## src/rtl/bus_sequencer_pkg.sv

```systemverilog
// bus_sequencer_pkg: shared state encoding and bus constants for the sequencer
package bus_sequencer_pkg;
  typedef enum logic [2:0] {FETCH, EXEC, MEM, COMMIT, HALT} state_t;
  localparam logic [31:0] RESET_VECTOR_DEF = 32'hBFC00000;
  localparam logic [3:0] BE_ALL = 4'hF;
endpackage

```

## src/rtl/bus_watchdog.sv

```systemverilog
// bus_watchdog: counts consecutive stalled bus cycles, fires on the TIMEOUT-th
module bus_watchdog #(
  parameter int TIMEOUT = 255
) (
  input  logic clk,
  input  logic reset,
  input  logic stall,
  output logic fire
);
  localparam int W = $clog2(TIMEOUT + 1);
  logic [W-1:0] cnt;
  always_ff @(posedge clk or posedge reset)
    if (reset) cnt <= '0;
    else cnt <= stall ? cnt + 1'b1 : '0;
  assign fire = stall && (cnt == W'(TIMEOUT - 1));
endmodule

```

## src/rtl/bus_sequencer.sv

```systemverilog
// bus_sequencer: multi-cycle fetch/exec/mem/commit bus sequencer.
// Define BUS_TIMEOUT_EN to add the waitrequest watchdog (bus_error, forced HALT).
module bus_sequencer
  import bus_sequencer_pkg::*;
#(
  parameter logic [31:0] RESET_VECTOR = RESET_VECTOR_DEF,
  parameter int TIMEOUT = 255
) (
  input  logic        clk,
  input  logic        reset,
  input  logic [31:0] pc,
  input  logic [31:0] data_addr,
  input  logic [31:0] data_wdata,
  input  logic [3:0]  data_be,
  input  logic        data_rd,
  input  logic        data_wr,
  input  logic        halt_req,
  output logic [31:0] mem_address,
  output logic        mem_read,
  output logic        mem_write,
  output logic [3:0]  mem_byteenable,
  output logic [31:0] mem_writedata,
  input  logic        mem_waitrequest,
  input  logic [31:0] mem_readdata,
  output logic [31:0] instr,
  output logic [31:0] load_data,
  output logic        exec,
  output logic        pc_en,
  output logic        active,
  output logic        bus_error
);
  state_t state;
  logic [31:0] addr_q, wdata_q;
  logic [3:0] be_q;
  logic rd_q, wr_q, fire;
  logic unused_params;
  assign unused_params = ^{RESET_VECTOR, 32'(TIMEOUT)};
  // Strobes decode from state but are gated by reset so they drop asynchronously.
  assign mem_read = ~reset & ((state == FETCH) | ((state == MEM) & rd_q));
  assign mem_write = ~reset & (state == MEM) & wr_q;
  assign mem_address = (state == FETCH) ? pc : addr_q;
  assign mem_byteenable = (state == FETCH) ? BE_ALL : be_q;
  assign mem_writedata = wdata_q;
`ifdef BUS_TIMEOUT_EN
  bus_watchdog #(.TIMEOUT(TIMEOUT)) u_wd (
    .clk(clk),
    .reset(reset),
    .stall((mem_read | mem_write) & mem_waitrequest),
    .fire(fire)
  );
`else
  assign fire = 1'b0;
`endif
  always_ff @(posedge clk or posedge reset) begin
    if (reset) begin
      state <= FETCH;
      instr <= '0;
      load_data <= '0;
      exec <= 1'b0;
      pc_en <= 1'b0;
      active <= 1'b1;
      bus_error <= 1'b0;
      addr_q <= '0;
      wdata_q <= '0;
      be_q <= '0;
      rd_q <= 1'b0;
      wr_q <= 1'b0;
    end else begin
      exec <= 1'b0;
      pc_en <= 1'b0;
      if (fire) begin
        state <= HALT;
        active <= 1'b0;
        bus_error <= 1'b1;
      end else begin
        case (state)
          FETCH: if (!mem_waitrequest) begin
            instr <= mem_readdata;
            exec <= 1'b1;
            state <= EXEC;
          end
          EXEC: begin
            addr_q <= data_addr;
            wdata_q <= data_wdata;
            be_q <= data_be;
            rd_q <= data_rd;
            wr_q <= data_wr & ~data_rd;
            state <= (data_rd | data_wr) ? MEM : COMMIT;
            pc_en <= ~(data_rd | data_wr);
          end
          MEM: if (!mem_waitrequest) begin
            if (rd_q) load_data <= mem_readdata;
            pc_en <= 1'b1;
            state <= COMMIT;
          end
          COMMIT: begin
            state <= halt_req ? HALT : FETCH;
            active <= ~halt_req;
          end
          default: state <= HALT;
        endcase
      end
    end
  end
endmodule

```

## config.mk

```make
export PLATFORM = asap7
export DESIGN_NAME = bus_sequencer
export DESIGN_NICKNAME = d
export VERILOG_FILES = /design/src/rtl/bus_sequencer_pkg.sv /design/src/rtl/bus_watchdog.sv /design/src/rtl/bus_sequencer.sv
export SDC_FILE = /design/constraint.sdc
export NUM_CORES = 1
export LEC_CHECK = 0
export ABC_CLOCK_PERIOD_IN_PS = 1095
export BUFFER_PORTS_ARGS = -buffer_cell BUFx4_ASAP7_75t_R
export CORE_ASPECT_RATIO = 0.6
export CORE_MARGIN = 0.5
export CORE_UTILIZATION = 55
export CORNER = BC
export DETAILED_ROUTE_END_ITERATION = 10
export HOLD_SLACK_MARGIN = 6.0
export PLACE_DENSITY = 0.87
export SLEW_MARGIN = 40
export SYNTH_ARGS = -nofsm -noshare
export SYNTH_HDL_FRONTEND = slang
export SYNTH_SLANG_ARGS = --single-unit
```

## constraint.sdc

```tcl
# times in ps, capacitances in fF
create_clock -name clk -period 1095 [get_ports clk]
set_input_delay 219 -clock clk [delete_from_list [all_inputs] [get_ports clk]]
set_output_delay 219 -clock clk [all_outputs]
set_load 5 [all_outputs]
```

==> results.txt, run 1 <==
The kind of cell adding the most delay to the critical path is buffers and inverters. TritonCTS built the clock tree. The fraction of the core area covered by cells at the end of the flow is 0.799. The number of slew-limit violations in the final report was 0. The share of synthesized area in the top cell type comes to 0.554.

The summed area of non-filler cells in the final layout is 135 um^2. The average wire length per cell after detail routing is 1.84 um. The count of pins on the block boundary came out at 276.

The clock drives 140 sinks. Detailed placement finished with a half-perimeter wire length of 1.55 mm. The longest individual stage delay on the worst path came out at 70 ps. The largest fanout of any net on the critical path is 67. The global router's overall resource usage came out at 0.127. The core area is 169 um^2.

The area enclosed by the die boundary is 202 um^2. The number of global-route vias before repair came out at 6597. The first-pass GRT wire length is 3.22 mm.

The post-CTS clock slew at the launch and capture registers of the worst setup and hold paths is 12 ps. For this run, design rule violations remaining after detail routing come to 0. Of the synthesized area, sequential elements account for 0.554.

The path class of the tightest hold or removal check is flip-flop to flip-flop. The DRC violation total after the first TritonRoute iteration is 217. Sorting the synthesized cells by how often they occur yields 140 x DFFASRHQNx1, 135 x OA21x2, 108 x NAND2x1.

The number of unique standard cell types used by synthesis is 22. The H-tree was split into 4 levels. The post-route worst setup slack is 509 ps. The latest clock arrival within the worst-skew pair is 62 ps.

The final weighted congestion in routability-driven placement is 0.567. The worst relative slew slack came out at 0.460. From synthesis to final layout, the design area changed by 41.3%. The area of placed instances is 130 um^2. DFFASRHQNx1 is the most common cell in the netlist.

STA puts the critical path data required time at 876 ps. The number of max-cap violations came out at 0. The number of synthesized register bits came out at 140. The clock tree skew after final layout is 3.64 ps. The ratio of total power to cell area is 10400 mW/mm^2. The worst slack at placement came out at 516 ps. STA classifies the critical path endpoint as an output pin. The global-route M4 utilization is 0.0643. The floorplan has 37 rows. The buffer depth of the longest clock path is 2.

The leakage power came out at 74.6 nW. The length in cells of the worst reg-to-reg path came out at 4. The maximum clock frequency came out at 1710 MHz. In the post-synthesis netlist, the biggest area contributors are DFFASRHQNx1 55%, OA21x2 14%, NAND2x1 9.9%, AO21x1 6.1%, INVx1 4.8%.

The async set-or-reset flop fraction in the synthesized netlist came out at 1.00. The count of final setup violators came out at 0. Among all flip-flop cells after synthesis, the most frequent one is DFFASRHQNx1.

Clock tree synthesis selected as its root buffer the cell BUFx4. The number of nets at the end of the flow is 1190. The critical-path cell with the highest stage delay is BUFx3.

The hold path depth came out at 2. The overall die height came out at 11.2 um. The M2 track demand over resource in global routing came out at 0.301. The count of hold-fix buffers inserted at cts came out at 0. The total global routing overflow is 0. Traced cell by cell, the critical path runs through AND3x2 -> BUFx3 -> NOR2x1 -> AO21x1 -> BUFx4. The number of standard cells after synthesis is 648. The final layout contains routed wiring with a total length of 2.10 mm. The first-pass iteration count of the detailed router is 3. The run finished with clean final reports. The path length in cells of the critical path came out at 5. The M3 capacity usage during global routing is 0.217. The actual slew at the worst max-slew pin came out at 173 ps. The cell area after synthesis came out at 95.8 um^2.

STA classifies the critical path startpoint as a flip-flop. The arrival time at the worst endpoint is 367 ps. The quantity of gates resized following cts is 0.

The library cell with the largest summed area after synthesis is DFFASRHQNx1. In the routed layout, each cell is associated on average with a via count of 6.32. The mean instance size in the synthesized netlist is 0.148 um^2. Across the VDD grid, the largest voltage drop is 0.00262 V. The count of buffers added on input and output ports is 274.

The critical path is of the flip-flop to output pin type. The final critical delay including setup and external delays came out at 586 ps. After global routing, the most crowded layer is M2.

Setup repair after global routing left no endpoint under its margin. The post-detailed-route count of antenna-violating nets came out at 0. The count of antenna diodes in the layout came out at 0. For this run, the number of Yosys warnings is 1.

Entering global routing, the biggest net connects 78 pins. In this run the horizontal extent of the chip is 18.0 um. The via count of the routed design is 7196. The fraction of layout cells with a size suffix above 1 is 0.437. Dividing the final minimum period by the clock period gives 0.535. The initial core utilization came out at 0.566. The number of buffers added by the clock tree synthesis step is 17. The final hold violation count came out at 0. The setup TNS after final layout came out at 0 ps. The combined buffer and inverter count along the critical path came out at 2. The number of post-CTS setup repair buffers is 0.
## where the power goes
group	internal [mW]	leakage, nW	switching, mW	total [mW]
Sequential	0.346	17.2	0.0694	0.415
Combinational	0.403	53.2	0.402	0.805
Clock	0.0995	4.26	0.0829	0.182
## cell type report
type / count / area (um^2)
Inverter: 108 / 4.83
Tie cell: 141 / 6.17
Clock inverter: 12 / 1.08
Sequential cell: 140 / 53.1
Clock buffer: 20 / 3.69
Fill cell: 810 / 34.0
Multi-Input combinational cell: 356 / 33.4
Tap cell: 74 / 2.16
Timing Repair Buffer: 288 / 31.0
## through the flow
stage | cells | total power [mW] | hold WS [ps]
floorplan | 787 | 0.984 | 46.2
global placement | 1095 | 1.21 | 47.8
detailed placement | 1103 | 1.22 | 47.9
CTS | 1135 | 1.40 | 48.2
global route | 1139 | 1.44 | 49.3
finish | 1139 | 1.40 | 48.2
## path summary, 6_finish.rpt
path                              start          endpoint  slack [ps]
min                        load_data[8]      load_data[8]          48
max reg2reg                    state[0]         instr[23]         802
min reg2reg                load_data[8]      load_data[8]          48
max in group asynchronous         reset     load_data[12]         778
min in group asynchronous         reset  mem_writedata[8]         160
max                            state[0]   mem_address[19]         509
## worst min-delay path, cell delays in order (launching register included)
cell         delay (ps)
DFFASRHQNx1          42
NAND2x1               7
OA21x2               12
## routing by layer
metal | wire length [um] | vias up
M1 | - | 2690
M2 | 738 | 3716
M3 | 886 | 626
M4 | 351 | 164
M5 | 119 | 0
M6 | 0 | 0
M7 | 0 | -
## state kept, by name, summed over array words and instances, names as in the netlist
| register | flops |
|---|---|
| addr_q | 32 |
| instr | 32 |
| load_data | 32 |
| mem_writedata | 32 |
| be_q | 4 |
| state | 3 |
| active | 1 |
| exec | 1 |
| pc_en | 1 |
| rd_q | 1 |
| wr_q | 1 |
## kinds of logic (layout without fill, tap and decap cells)
kind of cell,count (synthesis),after routing,synth area share
AOI/OAI and AO/OA,202,202,0.205
and+or+nand+nor,153,153,0.141
buffers and inverters,150,428,0.0975
DFF,140,140,0.554
other,2,141,0.000913
xor gates and xnor gates,1,1,0.00167
## placed cells by master, fill, tap and decap left out, types with 4 or more instances in the layout
master,n
NAND2x1,108
INVx3,4
AO21x1,67
TIEHIx1,140
OA21x2,135
NOR2x1,33
BUFx16f,6
DFFASRHQNx1,140
BUFx10,17
INVx1,104
BUFx6f,5
INVx4,5
BUFx4,275
INVx5,5
Power figures use the tool's default switching activity.
==> run 2: changes to the inputs <==
--- a/config.mk
+++ b/config.mk
@@ -5,15 +5,15 @@
 export SDC_FILE = /design/constraint.sdc
 export NUM_CORES = 1
 export LEC_CHECK = 0
-export ABC_CLOCK_PERIOD_IN_PS = 1095
+export ABC_CLOCK_PERIOD_IN_PS = 580
 export BUFFER_PORTS_ARGS = -buffer_cell BUFx4_ASAP7_75t_R
 export CORE_ASPECT_RATIO = 0.6
 export CORE_MARGIN = 0.5
-export CORE_UTILIZATION = 55
+export CORE_UTILIZATION = 51
 export CORNER = BC
 export DETAILED_ROUTE_END_ITERATION = 10
 export HOLD_SLACK_MARGIN = 6.0
-export PLACE_DENSITY = 0.87
+export PLACE_DENSITY = 0.82
 export SLEW_MARGIN = 40
 export SYNTH_ARGS = -nofsm -noshare
 export SYNTH_HDL_FRONTEND = slang
==> constraint.sdc (replaced) <==
# times in ps, capacitances in fF
create_clock -name clk -period 580 [get_ports clk]
set_input_delay 116 -clock clk [delete_from_list [all_inputs] [get_ports clk]]
set_output_delay 116 -clock clk [all_outputs]
set_load 5 [all_outputs]
==> run 2 against run 1 <==
Final cell count rose by 0.44%. First-iteration DRC count fell by 11%. Worst setup slack got worse by 320 ps. Flip-flop and latch count did not move. Die area rose by 7.3%. Count of clock-buffer cells in the layout fell by 1. Core utilization fell by 6.1 points. Largest cell class unchanged. Critical endpoint is now mem_address[26].
==> results.txt, run 2 (same netlist as run 1, synthesis figures left out) <==
The fraction of layout cells with a size suffix above 1 is 0.437. From bottom edge to top edge, the die measures 11.6 um. The required time at the endpoint of the critical path is 464 ps. The average wire length per cell after detail routing is 1.83 um. The number of buffers added by the clock tree synthesis step is 17.

Dividing the final minimum period by the clock period gives 0.669. The worst relative slew slack is 0.527. The number of slew-limit violations in the final report came out at 0. The buffer depth of the longest clock path came out at 2. Power spread over the standard cell area amounts to 19500 mW/mm^2. The worst slack at placement came out at 199 ps.

The final hold violation count came out at 0. The maximum number of pins on one net before global-route repair came out at 75. The flow ran to the end, and the final reports show no timing, DRC or antenna violations. The horizontal die dimension came out at 18.7 um. The largest fanout of any net on the critical path is 18. The core area came out at 185 um^2. The top cell types in the final layout, fill and taps aside, are 275 x BUFx4, 140 x DFFASRHQNx1, 140 x TIEHIx1. The latest clock arrival within the worst-skew pair came out at 60 ps. The number of max-cap violations came out at 0. STA classifies the critical path endpoint as an output pin. For this configuration, the core starts out at a cell density of 0.517.

Once placement completed, the tool counted placed cells totaling 1108. The count of hold-fix buffers inserted at cts came out at 0. The via count normalized by instance count is 6.27. The count of pins on the block boundary is 276. The leakage power came out at 75.2 nW. The post-CTS clock slew at the launch and capture registers of the worst setup and hold paths is 13 ps.

The finished layout holds 1144 standard cells, fillers aside. The number of sinks handled by clock tree synthesis came out at 140. The DRC violation total after the first TritonRoute iteration is 193.

The critical path is of the flip-flop to output pin type. The first-pass iteration count of the detailed router came out at 4. The number of post-CTS setup repair buffers is 0.

The count of final setup violators came out at 0. The layout has 950 filler cells. After detailed routing, the number of remaining DRC violations is 0. The global router's overall resource usage came out at 0.118. The actual slew at the worst max-slew pin is 151 ps.

The final weighted congestion in routability-driven placement is 0.575. The storage element area is 53.1 um^2. Setup repair after global routing left no endpoint under its margin. The count of antenna diodes in the layout is 0. The worst voltage drop across the vdd grid is 0.00544 V. The detailed-route wire length came out at 2.09 mm. The maximum clock frequency came out at 2580 MHz. The library cell used most frequently in the layout, excluding fill and tap cells, is BUFx4. The count of nets left with antenna violations once routing finished came out at 0. The arrival time at the worst endpoint is 272 ps. In this run the worst hold path is classified as flip-flop to flip-flop. The post-route worst setup slack is 192 ps.

The final critical delay including setup and external delays is 388 ps. The multi-input combinational cell area came out at 33.4 um^2. TritonCTS built the clock tree. The first global-routing pass estimated 3.27 mm of wire.

Clock tree synthesis selected as its root buffer the cell BUFx4. CTS built an H-tree with a depth of 4. After the last flow step, the layout net total stands at 1191. The number of standard-cell rows in the floorplan is 39. The worst setup path is launched from a flip-flop.

The total overflow left after global routing is 0. The number of input and output port buffers inserted is 274. For the final routed database, the setup TNS stands at 0 ps. The number of global-route vias before repair came out at 6704. Detailed routing inserted a total of 7169 vias. The clock tree skew after final layout is 3.02 ps. The detailed placement HPWL came out at 1.55 mm.

The area enclosed by the die boundary is 217 um^2. The quantity of gates resized following cts came out at 0. The area growth from synthesis to layout is 42.8%.
run 2: worst paths after layout:
kind / slack, ps / endpoint / depth (start not counted) / start
worst max-delay path: 192 / mem_address[26] / 5 / state[0]
worst min-delay path: 48 / mem_writedata[21] / 2 / mem_writedata[21]
worst max register to register: 302 / instr[22] / 5 / state[0]
worst min register to register: 48 / mem_writedata[21] / 2 / mem_writedata[21]
max in group asynchronous: 406 / load_data[28] / 4 / reset
min in group asynchronous: 58 / addr_q[12] / 2 / reset
run 2: routing by layer:
metal  wire [um]  global-route usage
M5           101              0.0402
M6             0                   0
M3           886               0.201
M4           330              0.0621
M2           771               0.292
M7             0                   0
run 2: cell type report:
type,instances,area share
well taps,78,0.0166
clock buffers,19,0.0272
tie cells,141,0.0451
multi-input cells,356,0.244
flip-flops and latches,140,0.388
clock inverters,13,0.0141
inverters,108,0.0353
repair buffers,289,0.230
run 2: worst max-delay path, cell delays in order, from the launching register on:
cell and delay [ps]:
DFFASRHQNx1 68, AND3x2 54, BUFx12f 25, BUFx3 21
AO21x1 15, BUFx4 21
run 2: per-stage QoR:
| stage | util | area [um^2] | hold slack (ps) | power [mW] |
|---|---|---|---|---|
| after floorplan | - | 102 | 46.2 | 1.85 |
| after global placement | 0.691 | 128 | 47.4 | 2.29 |
| after detailed placement | 0.703 | 130 | 47.9 | 2.32 |
| after CTS | 0.733 | 136 | 48.4 | 2.67 |
| after global routing | 0.738 | 137 | 49.3 | 2.74 |
| final | 0.738 | 137 | 48.3 | 2.67 |
run 2: power breakdown:
part	switching, mW	total, mW	leakage (nW)	internal (mW)
sequential	0.131	0.784	17.2	0.652
clock	0.164	0.359	4.52	0.194
combinational	0.758	1.53	53.5	0.770
total	1.05	2.67	75.2	1.62
==> run 3: changes to the inputs <==
--- a/config.mk
+++ b/config.mk
@@ -5,11 +5,12 @@
 export SDC_FILE = /design/constraint.sdc
 export NUM_CORES = 1
 export LEC_CHECK = 0
-export ABC_CLOCK_PERIOD_IN_PS = 580
+export ABC_AREA = 1
+export ABC_CLOCK_PERIOD_IN_PS = 365
 export BUFFER_PORTS_ARGS = -buffer_cell BUFx4_ASAP7_75t_R
 export CORE_ASPECT_RATIO = 0.6
 export CORE_MARGIN = 0.5
-export CORE_UTILIZATION = 51
+export CORE_UTILIZATION = 52
 export CORNER = BC
 export DETAILED_ROUTE_END_ITERATION = 10
 export HOLD_SLACK_MARGIN = 6.0
==> constraint.sdc (replaced) <==
# times in ps, capacitances in fF
create_clock -name clk -period 365 [get_ports clk]
set_input_delay 73 -clock clk [delete_from_list [all_inputs] [get_ports clk]]
set_output_delay 73 -clock clk [all_outputs]
set_load 5 [all_outputs]
==> run 3 against run 2 <==
Critical path depth grew 1. Global-route usage down 0.44 points. Non-clock buffer count fell by 4. Register-to-register slack got worse by 190 ps. Cell area grew 4.6%. Routed wire length up 0.48%. Final cell count rose by 5.5%. Critical endpoint is now mem_address[10].
==> results.txt, run 3 <==
The average wire length per cell after detail routing is 1.74 um. The number of slew-limit violations in the final report is 0. The worst relative slew slack came out at 0.432. The critical path is of the flip-flop to output pin type. Synthesis produced 715 cells. In this run the clock root is driven by a BUFx4. The number of global-route vias before repair is 6870. In the detailed route, the total length drawn on M4 is 327 um. TritonCTS built the clock tree. The clock net in this run drives a total of 140 sinks.

Input and output buffers added on the ports amount to 274. The number of standard-cell rows in the floorplan came out at 40. For this run, the leading register cell type out of synthesis is DFFASRHQNx1. The count of hold-fix buffers inserted at cts is 0. The first-pass GRT wire length came out at 3.31 mm. The actual slew at the worst max-slew pin is 182 ps. The maximum level of the CTS H-tree is 4. The maximum clock frequency is 2860 MHz. The detail route stage leaves a number of antenna-violating nets equal to 0. The number of max-cap violations came out at 0.

The clock tree skew after final layout came out at 2.73 ps. The final critical delay including setup and external delays came out at 350 ps. The number of buffers added by the clock tree synthesis step came out at 17. The first detailed-routing pass ran for 3 iterations. The overall die height is 11.9 um. The worst-case IR drop observed on VDD is 0.0105 V. The M3 wirelength from detailed routing is 866 um. The post-route worst setup slack came out at 15.1 ps. The setup TNS after final layout came out at 0 ps. The worst hold path begins at data_wr. The required time at the endpoint of the critical path came out at 292 ps. The horizontal die dimension came out at 19.2 um.

The biggest area contributor in the post-synthesis netlist is DFFASRHQNx1. The latest clock arrival within the worst-skew pair came out at 60 ps. The buffer depth of the longest clock path came out at 2. In this run, the number of DRC markers left after iteration 0 of detailed routing was 195. Setup violations remaining at the end of the flow were counted as 0. Power spread over the standard cell area amounts to 26800 mW/mm^2.

After synthesis, the most frequently instantiated cells are 140 x DFFASRHQNx1, 140 x INVx1, 104 x AO21x1. The initial core utilization is 0.528. The count of pins on the block boundary is 276. The top layer used by detailed routing is M7.

The quantity of gates resized following cts is 0. The region available for standard cell placement spans 196 um^2. After synthesis, the share of flip-flops with an asynchronous set or reset is 1.00. The summed area of non-filler cells in the final layout is 143 um^2.

Final hold analysis gives a worst-case slack of 23.4 ps. The portion of the post-synthesis area used by sequential elements is 0.513. The final layout contains 1252 nets. Leaving out fill and tap cells, the most frequent cells in the layout are 275 x BUFx4, 140 x DFFASRHQNx1, 140 x TIEHIx1. The via count of the routed design is 7437.

Setup slack on the worst reg-to-reg path comes out at 114 ps. For this block, the routed nets add up to 2.10 mm of wire. The type of the tightest min-delay check is primary input to flip-flop. The largest fanout of any net on the critical path is 34. Summed over all cells, the static leakage comes to 69.2 nW. The detailed-route DRC error count came out at 0. The area growth from synthesis to layout is 38.2%. Synthesis instantiated 24 different standard cells from the library. The final hold violation count came out at 0. The signal on the critical path passes through NAND2x2 -> NOR2x2 -> BUFx6f -> NOR2x1 -> AO21x1 -> BUFx4. Dividing the final minimum period by the clock period gives 0.959. The placed instances occupy a cell area of 136 um^2. The hold path depth is 2. The filler cells instantiated in the layout total 1063.

The longest individual stage delay on the worst path is 59 ps. The cell area after synthesis came out at 104 um^2. For this run, the number of Yosys warnings is 1. Before CTS, the worst setup slack after placement is 82.5 ps. The via count normalized by instance count came out at 6.16. The post-CTS clock slew at the launch and capture registers of the worst setup and hold paths is 12 ps. The critical path capture point type is an output pin. The endpoint identified for the worst register-to-register timing path is instr[0]. The total global routing overflow is 0.

The critical path startpoint category is a flip-flop. The length in cells of the worst reg-to-reg path came out at 6. The run finished with clean final reports. The number of antenna diodes in the final layout is 0. The arrival time at the worst endpoint came out at 277 ps. The top cell type's share of synthesized area came out at 0.513. For this design, the slowest cell found on the critical path is DFFASRHQNx1.

The global router's overall resource usage is 0.114. Entering global routing, the biggest net connects 141 pins. The detailed placement HPWL is 1.55 mm.

The floorplan step defined a die boundary enclosing 229 um^2. In this run the critical register-to-register path is launched from state[2]. Setup repair after global routing left no endpoint under its margin. The number of post-CTS setup repair buffers came out at 0. The library cell used most frequently in the layout, excluding fill and tap cells, is BUFx4.

The routed length on M2 is 772 um. The number of synthesized register bits came out at 140. The mean instance size in the synthesized netlist came out at 0.145 um^2. Of the cells placed in the final design, the portion with a size suffix greater than 1 is 0.301.

The worst hold path terminates at pc_en. The final weighted congestion in routability-driven placement came out at 0.553. By area the synthesized netlist is led by DFFASRHQNx1 51%, AO21x1 8.8%, NOR2x1 8.7%, OAI21x1 7.4%, INVx1 5.9%.
==> run 3: worst max-delay path: cells and delay by family, from the launching register on <==
| family | cells | cell delay (ps) |
|---|---|---|
| flops | 1 | 59 |
| buf+inv | 2 | 53 |
| simple gates | 3 | 80 |
| compound gates | 1 | 13 |
==> run 3: layer usage <==
layer,up-vias,global-route usage
M1,2838,-
M2,3855,0.286
M5,2,0.0408
M4,165,0.0525
M7,-,0
M3,575,0.192
M6,2,0
==> run 3: where the power goes <==
part | leakage, nW | internal, mW | switching (mW) | total (mW)
clock | 4.54 | 0.301 | 0.273 | 0.574
sequential | 15.7 | 0.942 | 0.176 | 1.12
combinational | 48.9 | 0.935 | 1.21 | 2.14
total | 69.2 | 2.18 | 1.66 | 3.84
==> run 3: layout make-up <==
cell class | instances | area, um^2 | area share
multi-input combinational | 388 | 39.6 | 0.276
timing repair buffer | 285 | 29.7 | 0.207
sequential | 140 | 53.1 | 0.371
tap | 80 | 2.33 | 0.0163
clock inverter | 14 | 2.52 | 0.0176
inverter | 141 | 6.24 | 0.0436
clock buffer | 18 | 3.54 | 0.0248
tie | 141 | 6.17 | 0.0431
==> run 3: through the flow <==
stage                     std cells   util  total power [mW]
final                          1207  0.730              3.84
after global routing           1207  0.730              3.96
after CTS                      1205  0.727              3.85
after detailed placement       1173  0.696              3.28
after global placement         1173  0.696              3.26
after floorplan                 854      -              2.65
==> run 3: kinds of logic after synthesis <==
group                  count (synthesis)  synth area share
AOI/OAI and AO/OA                    173             0.166
and+or+nand+nor                      215             0.214
DFF                                  140             0.513
other                                  2          0.000845
buffers and inverters                185             0.106
==> run 3: worst max path at each step <==
stage | from | endpoint | slack (ps) | depth (start not counted)
after CTS | state[2] | mem_address[10] | 17 | 6
after floorplan | reset | mem_write | 21 | 2
after global routing | state[2] | mem_address[7] | 4 | 6
after global placement | state[2] | mem_address[7] | 87 | 6
after detailed placement | state[2] | mem_address[10] | 83 | 6
final | state[2] | mem_address[10] | 15 | 6
